`src/rtl/svf_sequencer.sv`:
```
// Sample-rate sequencer for the state-variable filter: pops one upstream sample per tick,
// issues it with shadowed coefficients, and forwards the filter's answer to the DAC path.
module svf_sequencer #(
  parameter int CLKS_PER_SAMPLE = 2500,
  parameter int TIMEOUT         = 8,
  parameter int W               = 21
) (
  input  logic         clk,
  input  logic         rst,
  input  logic         enable,
  input  logic [W-1:0] src_x,
  input  logic         src_valid,
  output logic         src_ready,
  input  logic         cfg_we,
  input  logic [W-1:0] cfg_F,
  input  logic [W-1:0] cfg_Q,
  input  logic [1:0]   cfg_sel,
  output logic         svf_in_valid,
  output logic [W-1:0] svf_x,
  output logic [W-1:0] svf_F,
  output logic [W-1:0] svf_Q,
  output logic [1:0]   svf_sel,
  input  logic [W-1:0] svf_y,
  input  logic         svf_out_valid,
  output logic [W-1:0] dac_sample,
  output logic         dac_valid,
  output logic [15:0]  underrun_cnt,
  output logic [15:0]  overrun_cnt,
  output logic         timeout_flag,
  input  logic         stat_clr
);

  localparam int CW = $clog2(CLKS_PER_SAMPLE);
  localparam int TW = $clog2(TIMEOUT + 1);
  localparam logic [CW-1:0] CNT_MAX  = CW'(CLKS_PER_SAMPLE - 1);
  localparam logic [TW-1:0] WAIT_MAX = TW'(TIMEOUT - 1);
  localparam logic [W-1:0]  Q_ONE    = W'(32'h0001_0000);

  typedef enum logic [1:0] {
    ST_IDLE,
    ST_ISSUE,
    ST_WAIT
  } state_e;

  function automatic logic [15:0] sat_inc(input logic [15:0] v);
    return (v == 16'hFFFF) ? v : v + 16'd1;
  endfunction

  state_e         state_q, state_d;
  logic [CW-1:0]  cnt_q, cnt_d;
  logic [TW-1:0]  wait_q, wait_d;
  logic [W-1:0]   x_q, x_d;
  logic [W-1:0]   act_f_q, act_f_d, act_q_q, act_q_d;
  logic [1:0]     act_sel_q, act_sel_d;
  logic [W-1:0]   pend_f_q, pend_f_d, pend_q_q, pend_q_d;
  logic [1:0]     pend_sel_q, pend_sel_d;
  logic           in_valid_q, in_valid_d;
  logic [W-1:0]   dac_q, dac_d;
  logic           dac_valid_q, dac_valid_d;
  logic [15:0]    under_q, under_d, over_q, over_d;
  logic           flag_q, flag_d;

  logic tick;
  logic under_inc, over_inc, flag_set;

  assign tick      = enable && (cnt_q == CNT_MAX);
  assign src_ready = tick && (state_q == ST_IDLE);

  always_comb begin
    // NOTE: every signal assigned here gets a default first, so no path can infer a latch.
    state_d     = state_q;
    wait_d      = wait_q;
    x_d         = x_q;
    act_f_d     = act_f_q;
    act_q_d     = act_q_q;
    act_sel_d   = act_sel_q;
    dac_d       = dac_q;
    in_valid_d  = 1'b0;
    dac_valid_d = 1'b0;
    under_inc   = 1'b0;
    over_inc    = 1'b0;
    flag_set    = 1'b0;

    if (!enable)             cnt_d = '0;
    else if (cnt_q == CNT_MAX) cnt_d = '0;
    else                     cnt_d = cnt_q + CW'(1);

    // Pending set is visible to the same-cycle issue, so a coinciding write takes effect.
    pend_f_d   = cfg_we ? cfg_F   : pend_f_q;
    pend_q_d   = cfg_we ? cfg_Q   : pend_q_q;
    pend_sel_d = cfg_we ? cfg_sel : pend_sel_q;

    unique case (state_q)
      ST_IDLE: begin
        if (tick) begin
          x_d        = src_valid ? src_x : '0;
          under_inc  = !src_valid;
          act_f_d    = pend_f_d;
          act_q_d    = pend_q_d;
          act_sel_d  = pend_sel_d;
          in_valid_d = 1'b1;
          state_d    = ST_ISSUE;
        end
      end
      ST_ISSUE: begin
        wait_d  = '0;
        state_d = ST_WAIT;
      end
      ST_WAIT: begin
        if (svf_out_valid) begin
          dac_d       = svf_y;
          dac_valid_d = 1'b1;
          state_d     = ST_IDLE;
        end else if (wait_q == WAIT_MAX) begin
          flag_set = 1'b1;
          state_d  = ST_IDLE;
        end else begin
          wait_d = wait_q + TW'(1);
        end
      end
      default: state_d = ST_IDLE;
    endcase

    over_inc = tick && (state_q != ST_IDLE);

    // Clear has priority over a same-cycle increment or flag set.
    if (stat_clr) begin
      under_d = '0;
      over_d  = '0;
      flag_d  = 1'b0;
    end else begin
      under_d = under_inc ? sat_inc(under_q) : under_q;
      over_d  = over_inc  ? sat_inc(over_q)  : over_q;
      flag_d  = flag_q | flag_set;
    end
  end

  // NOTE: state is updated only with non-blocking assignments so every flop samples pre-edge values.
  always_ff @(posedge clk or negedge rst) begin
    if (!rst) begin
      state_q     <= ST_IDLE;
      cnt_q       <= '0;
      wait_q      <= '0;
      x_q         <= '0;
      act_f_q     <= '0;
      act_q_q     <= Q_ONE;
      act_sel_q   <= 2'b00;
      pend_f_q    <= '0;
      pend_q_q    <= Q_ONE;
      pend_sel_q  <= 2'b00;
      in_valid_q  <= 1'b0;
      dac_q       <= '0;
      dac_valid_q <= 1'b0;
      under_q     <= '0;
      over_q      <= '0;
      flag_q      <= 1'b0;
    end else begin
      state_q     <= state_d;
      cnt_q       <= cnt_d;
      wait_q      <= wait_d;
      x_q         <= x_d;
      act_f_q     <= act_f_d;
      act_q_q     <= act_q_d;
      act_sel_q   <= act_sel_d;
      pend_f_q    <= pend_f_d;
      pend_q_q    <= pend_q_d;
      pend_sel_q  <= pend_sel_d;
      in_valid_q  <= in_valid_d;
      dac_q       <= dac_d;
      dac_valid_q <= dac_valid_d;
      under_q     <= under_d;
      over_q      <= over_d;
      flag_q      <= flag_d;
    end
  end

  assign svf_in_valid = in_valid_q;
  assign svf_x        = x_q;
  assign svf_F        = act_f_q;
  assign svf_Q        = act_q_q;
  assign svf_sel      = act_sel_q;
  assign dac_sample   = dac_q;
  assign dac_valid    = dac_valid_q;
  assign underrun_cnt = under_q;
  assign overrun_cnt  = over_q;
  assign timeout_flag = flag_q;

endmodule

```
`config.mk`:
```
export PLATFORM = asap7
export DESIGN_NAME = svf_sequencer
export DESIGN_NICKNAME = d
export VERILOG_FILES = /design/src/rtl/svf_sequencer.sv
export SDC_FILE = /design/constraint.sdc
export NUM_CORES = 1
export LEC_CHECK = 0
export ABC_AREA = 0
export BUFFER_PORTS_ARGS = -buffer_cell BUFx2_ASAP7_75t_R
export CAP_MARGIN = 20
export CORE_ASPECT_RATIO = 0.8
export CORE_MARGIN = 3
export CORE_UTILIZATION = 45
export CORNER = WC
export DETAILED_ROUTE_END_ITERATION = 10
export PLACE_DENSITY = 0.69
export SYNTH_ARGS = -nofsm -noshare
export SYNTH_HDL_FRONTEND = slang
export SYNTH_SLANG_ARGS = --single-unit
```
`constraint.sdc`:
```
# times in ps, capacitances in fF
create_clock -name clk -period 755 [get_ports clk]
set_input_delay 37.75 -clock clk [delete_from_list [all_inputs] [get_ports clk]]
set_output_delay 37.75 -clock clk [all_outputs]
set_load 5 [all_outputs]
```
---- Word-level counts from Yosys, hierarchy flattened ----
Index checks and enable logic that the tools add are counted.
word-level totals
  bits of input ports ..................... 93
  bits in registers ....................... 183
  output and inout port bits .............. 122
  word-level logic and storage cells ...... 77
cells by class
  bitwise operators ....................... 1
  mux-type cells .......................... 29
  $add $sub $neg .......................... 4
  reduce and logical (&&, ||, !) cells .... 15
  equality and inequality tests ........... 12
operator list
  operator                 count
  $mux W16                 6
  $mux W21                 3
  $add A16 B1 Y16 const B  2
  $eq A16 B16 Y1 const B   2
  $mux W12                 2
  $add A12 B1 Y12 const B  1
  $eq A12 B12 Y1 const B   1
  $mux W1                  10
  $ne A2 B2 Y1 const B     5
  $reduce_and A2 Y1        5
  $mux W2                  4
  $mux W4                  2
  $pmux W4 S2              1
  $reduce_bool A2 Y1       4
  $pmux W2 S3              1
  $add A4 B1 Y4 const B    1
  $eq A4 B3 Y1 const B     1
  $logic_and A1 B1 Y1      3
  $ne A3 B3 Y1 const B     1
  $reduce_and A3 Y1        1
  $eq A2 B1 Y1 const B     1
  $eq A2 B2 Y1 const B     1
  $logic_not A2 Y1         1
  $logic_not A1 Y1         1
  $or A1 B1 Y1             1

---- Logic depth before layout (Yosys ltp) ----
Gate-level depths: netlist of run 1.
  word-level depth ........................ 6
  depth in mapped cells ................... 9
  gate-level depth less buffers ........... 7

---- Worst setup path before layout of run 1 ----
No wires, ideal clock.
  path kind ............................... register -> register
  from .................................... register over_q[0] (netlist: overrun_cnt[0])
  to ...................................... register over_q[5] (netlist: overrun_cnt[5])
  clock period less this slack ............ 517.7 ps
  slack ................................... 237.3 ps
  buffers on the path ..................... 4
  setup time .............................. 33.0 ps
  data required time ...................... 722.0 ps
  cell stages (with the launch flop) ...... 10
  arrival time ............................ 484.7 ps
  cell sequence ........................... DFFASRHQNx1 -> OR5x1 -> BUFx3 -> OR4x1 -> NOR3x2 -> OR3x1 -> BUFx6f -> BUFx6f -> OA211x2 -> BUFx3
between the ends
  word-level cells in the longest chain between the ends .. 4
  elaborated cells on any way between the ends .. 7
  classes of those cells .................. add/sub (1); eq/ne (2); mux (3); reduce/logical (1)
RTL lines
  item                    line  text
  from (decl)             60    logic [15:0] under_q, under_d, over_q, over_d;
  from (signal assigned)  172   over_q <= over_d;
  $add A16 B1 Y16         46    return (v == 16'hFFFF) ? v : v + 16'd1;
  $mux W16                46
  $mux W16                133   over_d = over_inc ? sat_inc(over_q) : over_q;
  $mux W16                127   if (stat_clr) begin
Several ways; a longest one is shown, not always the timed one. The select of a mux whose other input is x is not followed.
A chain may end at the register's enable or synchronous reset.

---- Final worst setup path of run 1 ----
  from .................................... register cnt_q[0]
  to ...................................... output src_ready
between the ends
  word-level cells in the longest chain between the ends .. 3
RTL lines
  item                    line  text
  from (decl)             50    logic [CW-1:0] cnt_q, cnt_d;
  from (signal assigned)  159   cnt_q <= cnt_d;
  $eq A12 B12 Y1          66    assign tick = enable && (cnt_q == CNT_MAX);
  $logic_and A1 B1 Y1     66
  $logic_and A1 B1 Y1     67    assign src_ready = tick && (state_q == ST_IDLE);
  to (decl)               13    output logic src_ready,
No other way between the ends.

==> metrics.md, run 1 <==
| Metric | Value |
|---|---|
| Total power | `approximately 0.40 mW` |
| Combinational share of power | `between 10% and 20%` |
| Ys Warns | `1` |
| H-Tree Depth | `4` |
| Max clock buf depth | `2` |
| Die area | `roughly 500 um^2` |
| Clock power frac | `between 40% and 50%` |
| Number of port buffers | `around 210` |
| CP Data Required Time | `717 ps` |
| Final ANT Viol Nets | `0` |
| Post-route setup slack | `about 130 ps` |
| Number of distinct library cells after synthesis | `27` |
| Final setup violation count | `0` |
| WP depth | `6` |
| I/O pins | `215` |
| GRT Overall Usage | `approximately 7.3%` |
| Worst-path fanout max | `23` |
| Later-pin clock latency in the skew report | `around 130 ps` |
| Vias | `9497` |
| Family with the most delay on the worst path | `buffers and inverters` |
| Fill count | `1316` |
| Placed cell area | `145 um^2` |
| P_sw | `around 0.12 mW` |
| Critical path class | `reg -> out` |
| Setup TNS Final | `0 ps` |
| Die Span Y | `~21 um` |
| Cells along the critical path | `OR4x1 -> NOR2x1 -> NAND3x1 -> INVx1 -> BUFx2 -> BUFx2` |
| Syn-to-layout area delta | `39.1%` |
| Ant. Diodes | `0` |
| # clock sinks | `around 180` |
| Max stage delay on crit path | `roughly 120 ps` |
| Lkg Pwr | `approximately 1800 nW` |
| Mapped Cells | `approximately 800` |
| Pre-antenna DRT Iters | `3` |
| Status | `finished clean` |
| Largest net degree at the start of global routing | `85` |
| Hold Fails Final Rpt | `0` |
| CP endpoint kind | `output pin` |
| Post-synth top area share | `57.4%` |
| Clock slew at reported path FFs | `~28 ps` |
| DRC | `0` |
| Synth area leader | `DFFASRHQNx1` |
| Final net count | `1516` |
| Final GP Congestion | `0.551` |
| Worst-margin pin slew | `279 ps` |
| Most used cell, CP | `BUFx2` |
| R2r worst-path depth | `6` |
| Int Pwr | `~0.28 mW` |
| Mean Syn Cell Area | `0.151 um^2` |
| #FFs+latches synth | `between 150 and 200` |
| Part of the power in registers | `between 40 and 50%` |
| PwrDens | `approximately 2400 mW/mm^2` |
| Avg WL per Cell | `around 2.0 um` |
| GRT overflow | `0` |
| Floorplan die width | `about 24 um` |
| Mapped Area | `between 100 and 150 um^2` |
| Detailed placement HPWL | `2160 um` |
| Max_slew headroom | `roughly an eighth` |
| Clock root cell | `BUFx4` |
| HP Class | `in -> reg` |
| Worst Setup Start Kind | `register` |
| First-pass GRT wire length | `roughly 4700 um` |
| CP arrival | `585 ps` |
| Max IR drop VDD | `~1.1 mV` |
| Place WS | `between 150 and 200 ps` |
| Site Rows | `53` |
| Hold depth | `5` |
| TritonCTS clock tree | `built` |
| Unrepaired setup endpoints after global routing | `no` |
| Sequential share of the synthesized area | `between 50% and 60%` |
| Final worst-path cycle share | `between 80% and 90%` |
| Total wire length | `about 3100 um` |
| Switching share of power | `a little under 30%` |
| Final worst clock skew | `8.95 ps` |
| Max_cap viols | `0` |
| Routed vias/inst | `slightly above 6` |
| Crit path max-delay cell type | `DFFASRHQNx1` |
| Slew Viols, Final | `0` |
| Max Freq | `between 1500 and 2000 MHz` |
| CTS buffer count | `17` |
| Vias in the first global route | `about 8700` |
| Design area | `about 170 um^2` |
| Hold_ws | `around 6.1 ps` |
| Share of cells above drive strength 1 | `a little over two fifths` |
| Core area | `261 um^2` |
| CP Buf/Inv Count | `3` |
| Min Tclk post-route | `roughly 620 ps` |
| Top cells by area, synth | `DFFASRHQNx1, AO21x1, NOR2x1` |
| Initial Utilization | `46.3%` |
| Initial DRC count | `roughly 300` |
[per-stage QoR]
stage               util [%]  std cells
floorplan                  -        984
global placement        55.4       1262
detailed placement      55.4       1262
CTS                     64.4       1542
global route            64.4       1542
finish                  64.4       1542
[worst paths after layout]
path,start,to,slack [ps]
max,cnt_q[0],src_ready,132
min,svf_out_valid,timeout_flag,6
max reg2reg,overrun_cnt[0],overrun_cnt[12],161
min reg2reg,timeout_flag,timeout_flag,87
max in group asynchronous,rst,svf_Q[16],618
min in group asynchronous,rst,pend_f_q[5],9
[cell usage after synthesis, drive strengths merged]
master,n
AND2,13
AND3,39
AND4,4
AO21,96
AOI21,6
AOI211,5
BUF,52
DFFASRHQN,183
INV,138
NAND2,51
NAND3,3
NOR2,74
NOR3,2
OA21,48
OA211,12
OAI21,17
OR2,9
OR3,20
OR4,16
OR5,3
TIEHI,1
XNOR2,7
XOR2,3
[power groups by stage]
| stage | sequential, mW | clock [mW] | combinational, mW |
|---|---|---|---|
| after global placement | 0.177 | 0 | 0.0308 |
| after floorplan | 0.176 | 0 | 0.0189 |
| after detailed placement | 0.177 | 0 | 0.0310 |
| final | 0.173 | 0.177 | 0.0499 |
| after CTS | 0.173 | 0.179 | 0.0492 |
| after global routing | 0.173 | 0.186 | 0.0528 |
[flip-flops by register name, indices dropped and copies added (netlist names), 16 cells and up]
| name | flops |
|---|---|
| overrun_cnt | 16 |
| svf_F | 21 |
| underrun_cnt | 16 |
| svf_x | 21 |
| dac_sample | 21 |
| pend_f_q | 21 |
| svf_Q | 21 |
| pend_q_q | 21 |
[per-layer routing]
metal	part of all wire [%]	vias to the layer above	global-route usage, %	wire, um
M1	-	3598	-	-
M6	0	0	0	0
M3	44	693	13.2	1370
M2	34	5019	15.7	1070
M4	15	181	4.30	469
M7	0	-	0	0
M5	6.7	6	3.21	208
[area by class of cell]
cell class	count	area (um^2)	share of cell area (%)
clock buffers	18	3.54	2.11
tie cells	183	8.00	4.76
repair buffers	472	34.9	20.8
multi-input cells	428	41.3	24.6
clock inverters	14	1.85	1.10
inverters	138	6.07	3.61
well taps	106	3.09	1.84
flip-flops and latches	183	69.4	41.2
[repair_timing]
action	in CTS	in global routing
setup buffers	0	0
hold buffers	248	0
endpoints found under the hold margin	236	0
[logic make-up after synthesis]
logic type      share of synthesized area [%]
simple gates                             17.8
other cells                            0.0362
compound gates                           15.1
flops                                    57.4
buf+inv                                  8.43
xor+xnor                                 1.33
[tightest hold or removal path: stages]
cell and delay [ps]:
BUFx2 20, BUFx2 29, BUFx2 29, OR3x1 26, AOI21x1 14
[cell usage in the layout, fill, tap and decap left out, types with 20 or more instances in the layout]
master	instances
AND3x1	39
AO21x1	96
BUFx2	464
DFFASRHQNx1	183
INVx1	137
NAND2x1	51
NOR2x1	74
OA21x2	48
OR3x1	20
TIEHIx1	183
(Power assumes the default switching activity.)
==> run 2: changes to the inputs <==
--- a/config.mk
+++ b/config.mk
@@ -5,7 +5,7 @@
 export SDC_FILE = /design/constraint.sdc
 export NUM_CORES = 1
 export LEC_CHECK = 0
-export ABC_AREA = 0
+export ABC_AREA = 1
 export BUFFER_PORTS_ARGS = -buffer_cell BUFx2_ASAP7_75t_R
 export CAP_MARGIN = 20
 export CORE_ASPECT_RATIO = 0.8
@@ -13,7 +13,7 @@
 export CORE_UTILIZATION = 45
 export CORNER = WC
 export DETAILED_ROUTE_END_ITERATION = 10
-export PLACE_DENSITY = 0.69
+export PLACE_DENSITY = 0.71
 export SYNTH_ARGS = -nofsm -noshare
 export SYNTH_HDL_FRONTEND = slang
 export SYNTH_SLANG_ARGS = --single-unit
==> constraint.sdc (replaced) <==
# times in ps, capacitances in fF
create_clock -name clk -period 526 [get_ports clk]
set_input_delay 26.3 -clock clk [delete_from_list [all_inputs] [get_ports clk]]
set_output_delay 26.3 -clock clk [all_outputs]
set_load 5 [all_outputs]
==> run 2 against run 1 <==
Net effect:
- count of clock-buffer cells in the layout rose by 4
- die area rose by 6.6%
- hold slack improved by 1.9 ps
- core utilization rose by 0.61 points
- cell count rose by 10%
- critical endpoint is now overrun_cnt[8]
- via count rose by 9.0%
- largest power group unchanged
- non-clock buffer count rose by 56
- clock skew fell by 0.084 ps
- combinational power rose to 2.9 times the previous value
- clock power rose by 54%
- critical path type is now reg -> reg
- sequential cell count did not move
==> metrics.md, run 2 <==
| Metric | Value |
|---|---|
| Status | `finished clean` |
| Final net count | `1668 (+10%)` |
| Critical path class | `reg -> reg` |
| Ant. Diodes | `0 (unchanged)` |
| TritonCTS clock tree | `built` |
| Top FF cell, synth | `DFFASRHQNx1` |
| Clock power frac | `39.6% (-4.7 points)` |
| Routed vias/inst | `6.09 (-1.1%)` |
| Number of distinct library cells after synthesis | `34 (+26%)` |
| Clock root cell | `BUFx4` |
| CP arrival | `600 ps (+15 ps)` |
| Design area | `185 um^2 (+9.7%)` |
| #FFs+latches synth | `183 (unchanged)` |
| Placed cell area | `157 um^2 (+8.2%)` |
| Async set or reset register ratio after synthesis | `100% (unchanged)` |
| Vias | `10300 (+9.0%)` |
| Final core utilization | `65.0% (+0.61 points)` |
| Post-synth top area share | `52.6% (-4.8 points)` |
| Mean Syn Cell Area | `0.149 um^2 (-1.3%)` |
| CP endpoint kind | `register` |
| Share of cells above drive strength 1 | `42.8% (+1.0 points)` |
| Site Rows | `55 (+3.8%)` |
| Switching share of power | `31.9% (+2.5 points)` |
| HP Class | `in -> reg` |
| Max_slew headroom | `39.5% (+27 points)` |
| P_sw | `0.219 mW (+86%)` |
| Initial Utilization | `46.5% (+0.17 points)` |
| Hold Fails Final Rpt | `0 (unchanged)` |
| Initial DRC count | `258 (-13%)` |
| Sequential share of the synthesized area | `52.6% (-4.8 points)` |
| Min Tclk post-route | `about 500 ps` |
| GRT Overall Usage | `7.47% (+0.13 points)` |
| Part of the power in registers | `39.3% (-3.9 points)` |
| Max_cap viols | `0 (unchanged)` |
| GRT overflow | `0 (unchanged)` |
| CP Data Required Time | `620 ps (-98 ps)` |
| Detail Route M3 WL | `1590 um (+16%)` |
| Clock slew at reported path FFs | `27 ps (about the same)` |
| Worst Setup Start Kind | `register` |
| Detailed placement HPWL | `2350 um (+8.5%)` |
| Die area | `536 um^2 (+6.6%)` |
| Slew Viols, Final | `0 (unchanged)` |
| Worst-margin pin slew | `194 ps (-85.8 ps)` |
| Max clock buf depth | `2 (unchanged)` |
| Mapped Area | `132 um^2 (+9.1%)` |
| Wire length on M2 | `1180 um (+10%)` |
| CTS buffer count | `17 (unchanged)` |
| DRC | `0 (unchanged)` |
| PwrDens | `3720 mW/mm^2 (+56%)` |
| Core area | `284 um^2 (+8.7%)` |
| Cell with the most instances after synthesis | `DFFASRHQNx1` |
| Worst-path fanout max | `11 (-52%)` |
| Lkg Pwr | `1850 nW (+2.0%)` |
| Final worst clock skew | `8.86 ps (-0.0841 ps)` |
| Max IR drop VDD | `1.99 mV (+74%)` |
| Unrepaired setup endpoints after global routing | `yes` |
| Total wire length | `3410 um (+9.4%)` |
| Floorplan die width | `25.1 um (+3.3%)` |
| I/O pins | `215 (unchanged)` |
| Final worst-path cycle share | `a little over nine tenths` |
| Syn-to-layout area delta | `39.9%` |
| Final setup violation count | `0 (unchanged)` |
| Pre-antenna DRT Iters | `4 (+1)` |
| Ys Warns | `1 (unchanged)` |
| Mapped Cells | `886 (+10%)` |
| # clock sinks | `183 (unchanged)` |
| Synth area leader | `DFFASRHQNx1` |
| Largest net degree at the start of global routing | `63 (-26%)` |
| Most frequent cells after synthesis | `DFFASRHQNx1, NOR2x1, INVx1` |
| Int Pwr | `0.465 mW (+66%)` |
| Number of port buffers | `214 (unchanged)` |
| First-pass GRT wire length | `5180 um (+9.3%)` |
| M4 wire len | `400 um (-15%)` |
| Commonest non-fill, non-tap cell in the layout | `BUFx2` |
| Combinational share of power | `21.1% (+8.6 points)` |
| Vias in the first global route | `9732 (+12%)` |
| H-Tree Depth | `4 (unchanged)` |
| Later-pin clock latency in the skew report | `127 ps (-2 ps)` |
| Hold_ws | `7.95 ps (+1.87 ps)` |
| Die Span Y | `21.3 um (+3.2%)` |
| Avg WL per Cell | `2.01 um (-0.65%)` |
| Max Freq | `~2000 MHz` |
| Top cells by area, synth | `DFFASRHQNx1, NOR2x1, AO21x1` |
| Most frequent cells in the layout | `BUFx2, DFFASRHQNx1, TIEHIx1, NOR2x1, INVx1` |
| Final GP Congestion | `0.543 (-1.5%)` |
| Final ANT Viol Nets | `0 (unchanged)` |
==> run 2: layer usage <==
layer | track usage (%) | vias to the layer above
M6 | 0 | 0
M7 | 0 | -
M2 | 15.6 | 5586
M5 | 3.54 | 2
M1 | - | 3931
M3 | 14.2 | 646
M4 | 3.47 | 182
==> run 2: cell families (layout without fill, tap and decap cells) <==
family,count (synthesis),in the layout,synth area share [%]
flops,183,183,52.6
simple gates,289,289,22.2
other cells,1,183,0.0331
compound gates,208,208,15.8
xor+xnor,8,8,0.972
buf+inv,197,717,8.46
==> run 2: layout make-up <==
cell class,count,area (um^2)
sequential,183,69.4
inverter,157,7.25
clock buffer,22,4.23
clock inverter,10,1.82
timing repair buffer,528,39.3
fill,1372,99.3
tie,183,8.00
multi-input combinational,505,51.4
tap,110,3.21
==> run 2: through the flow <==
step                      TNS (ps)  setup slack (ps)  power, mW  instances
after floorplan                  0              92.7      0.348       1068
after global placement           0              44.0      0.382       1369
after detailed placement         0              37.5      0.383       1369
after CTS                        0             0.763      0.688       1680
after global routing         -5.00             -3.65      0.709       1698
final                            0              19.2      0.686       1698
==> run 2: timing repair <==
item,CTS,global route
pin swaps,1,0
setup buffers,3,5
hold buffers,276,14
endpoints found under the hold margin,204,14
cloned,0,0
endpoints found under the setup margin,1,47
==> run 2: worst max-delay path: stages (launching register included) <==
cell,delay [ps]
DFFASRHQNx1,102
BUFx2,48
AND2x2,38
NAND2x1,23
NOR2x1,21
NAND3x1,38
NOR2x2,42
NAND2x2,58
INVx3,45
AOI21x1,23
AND2x2,32
==> run 2: path summary, 6_finish.rpt <==
check / slack [ps] / depth (start not counted) / startpoint / to
worst max-delay path: 19 / 10 / cnt_q[9] / overrun_cnt[8]
worst min-delay path: 8 / 5 / svf_y[3] / dac_sample[3]
worst max register to register: 19 / 10 / cnt_q[9] / overrun_cnt[8]
worst min register to register: 87 / 1 / wait_q[1] / wait_q[1]
max in group asynchronous: 397 / 6 / rst / svf_Q[16]
min in group asynchronous: 22 / 6 / rst / pend_q_q[14]
==> run 2: power groups by stage <==
stage / Combinational, mW / Sequential (mW) / Clock [mW]
global route: 0.152 / 0.270 / 0.286
CTS: 0.142 / 0.269 / 0.277
floorplan: 0.0741 / 0.274 / 0
global placement: 0.108 / 0.275 / 0
detailed placement: 0.109 / 0.275 / 0
finish: 0.145 / 0.270 / 0.272
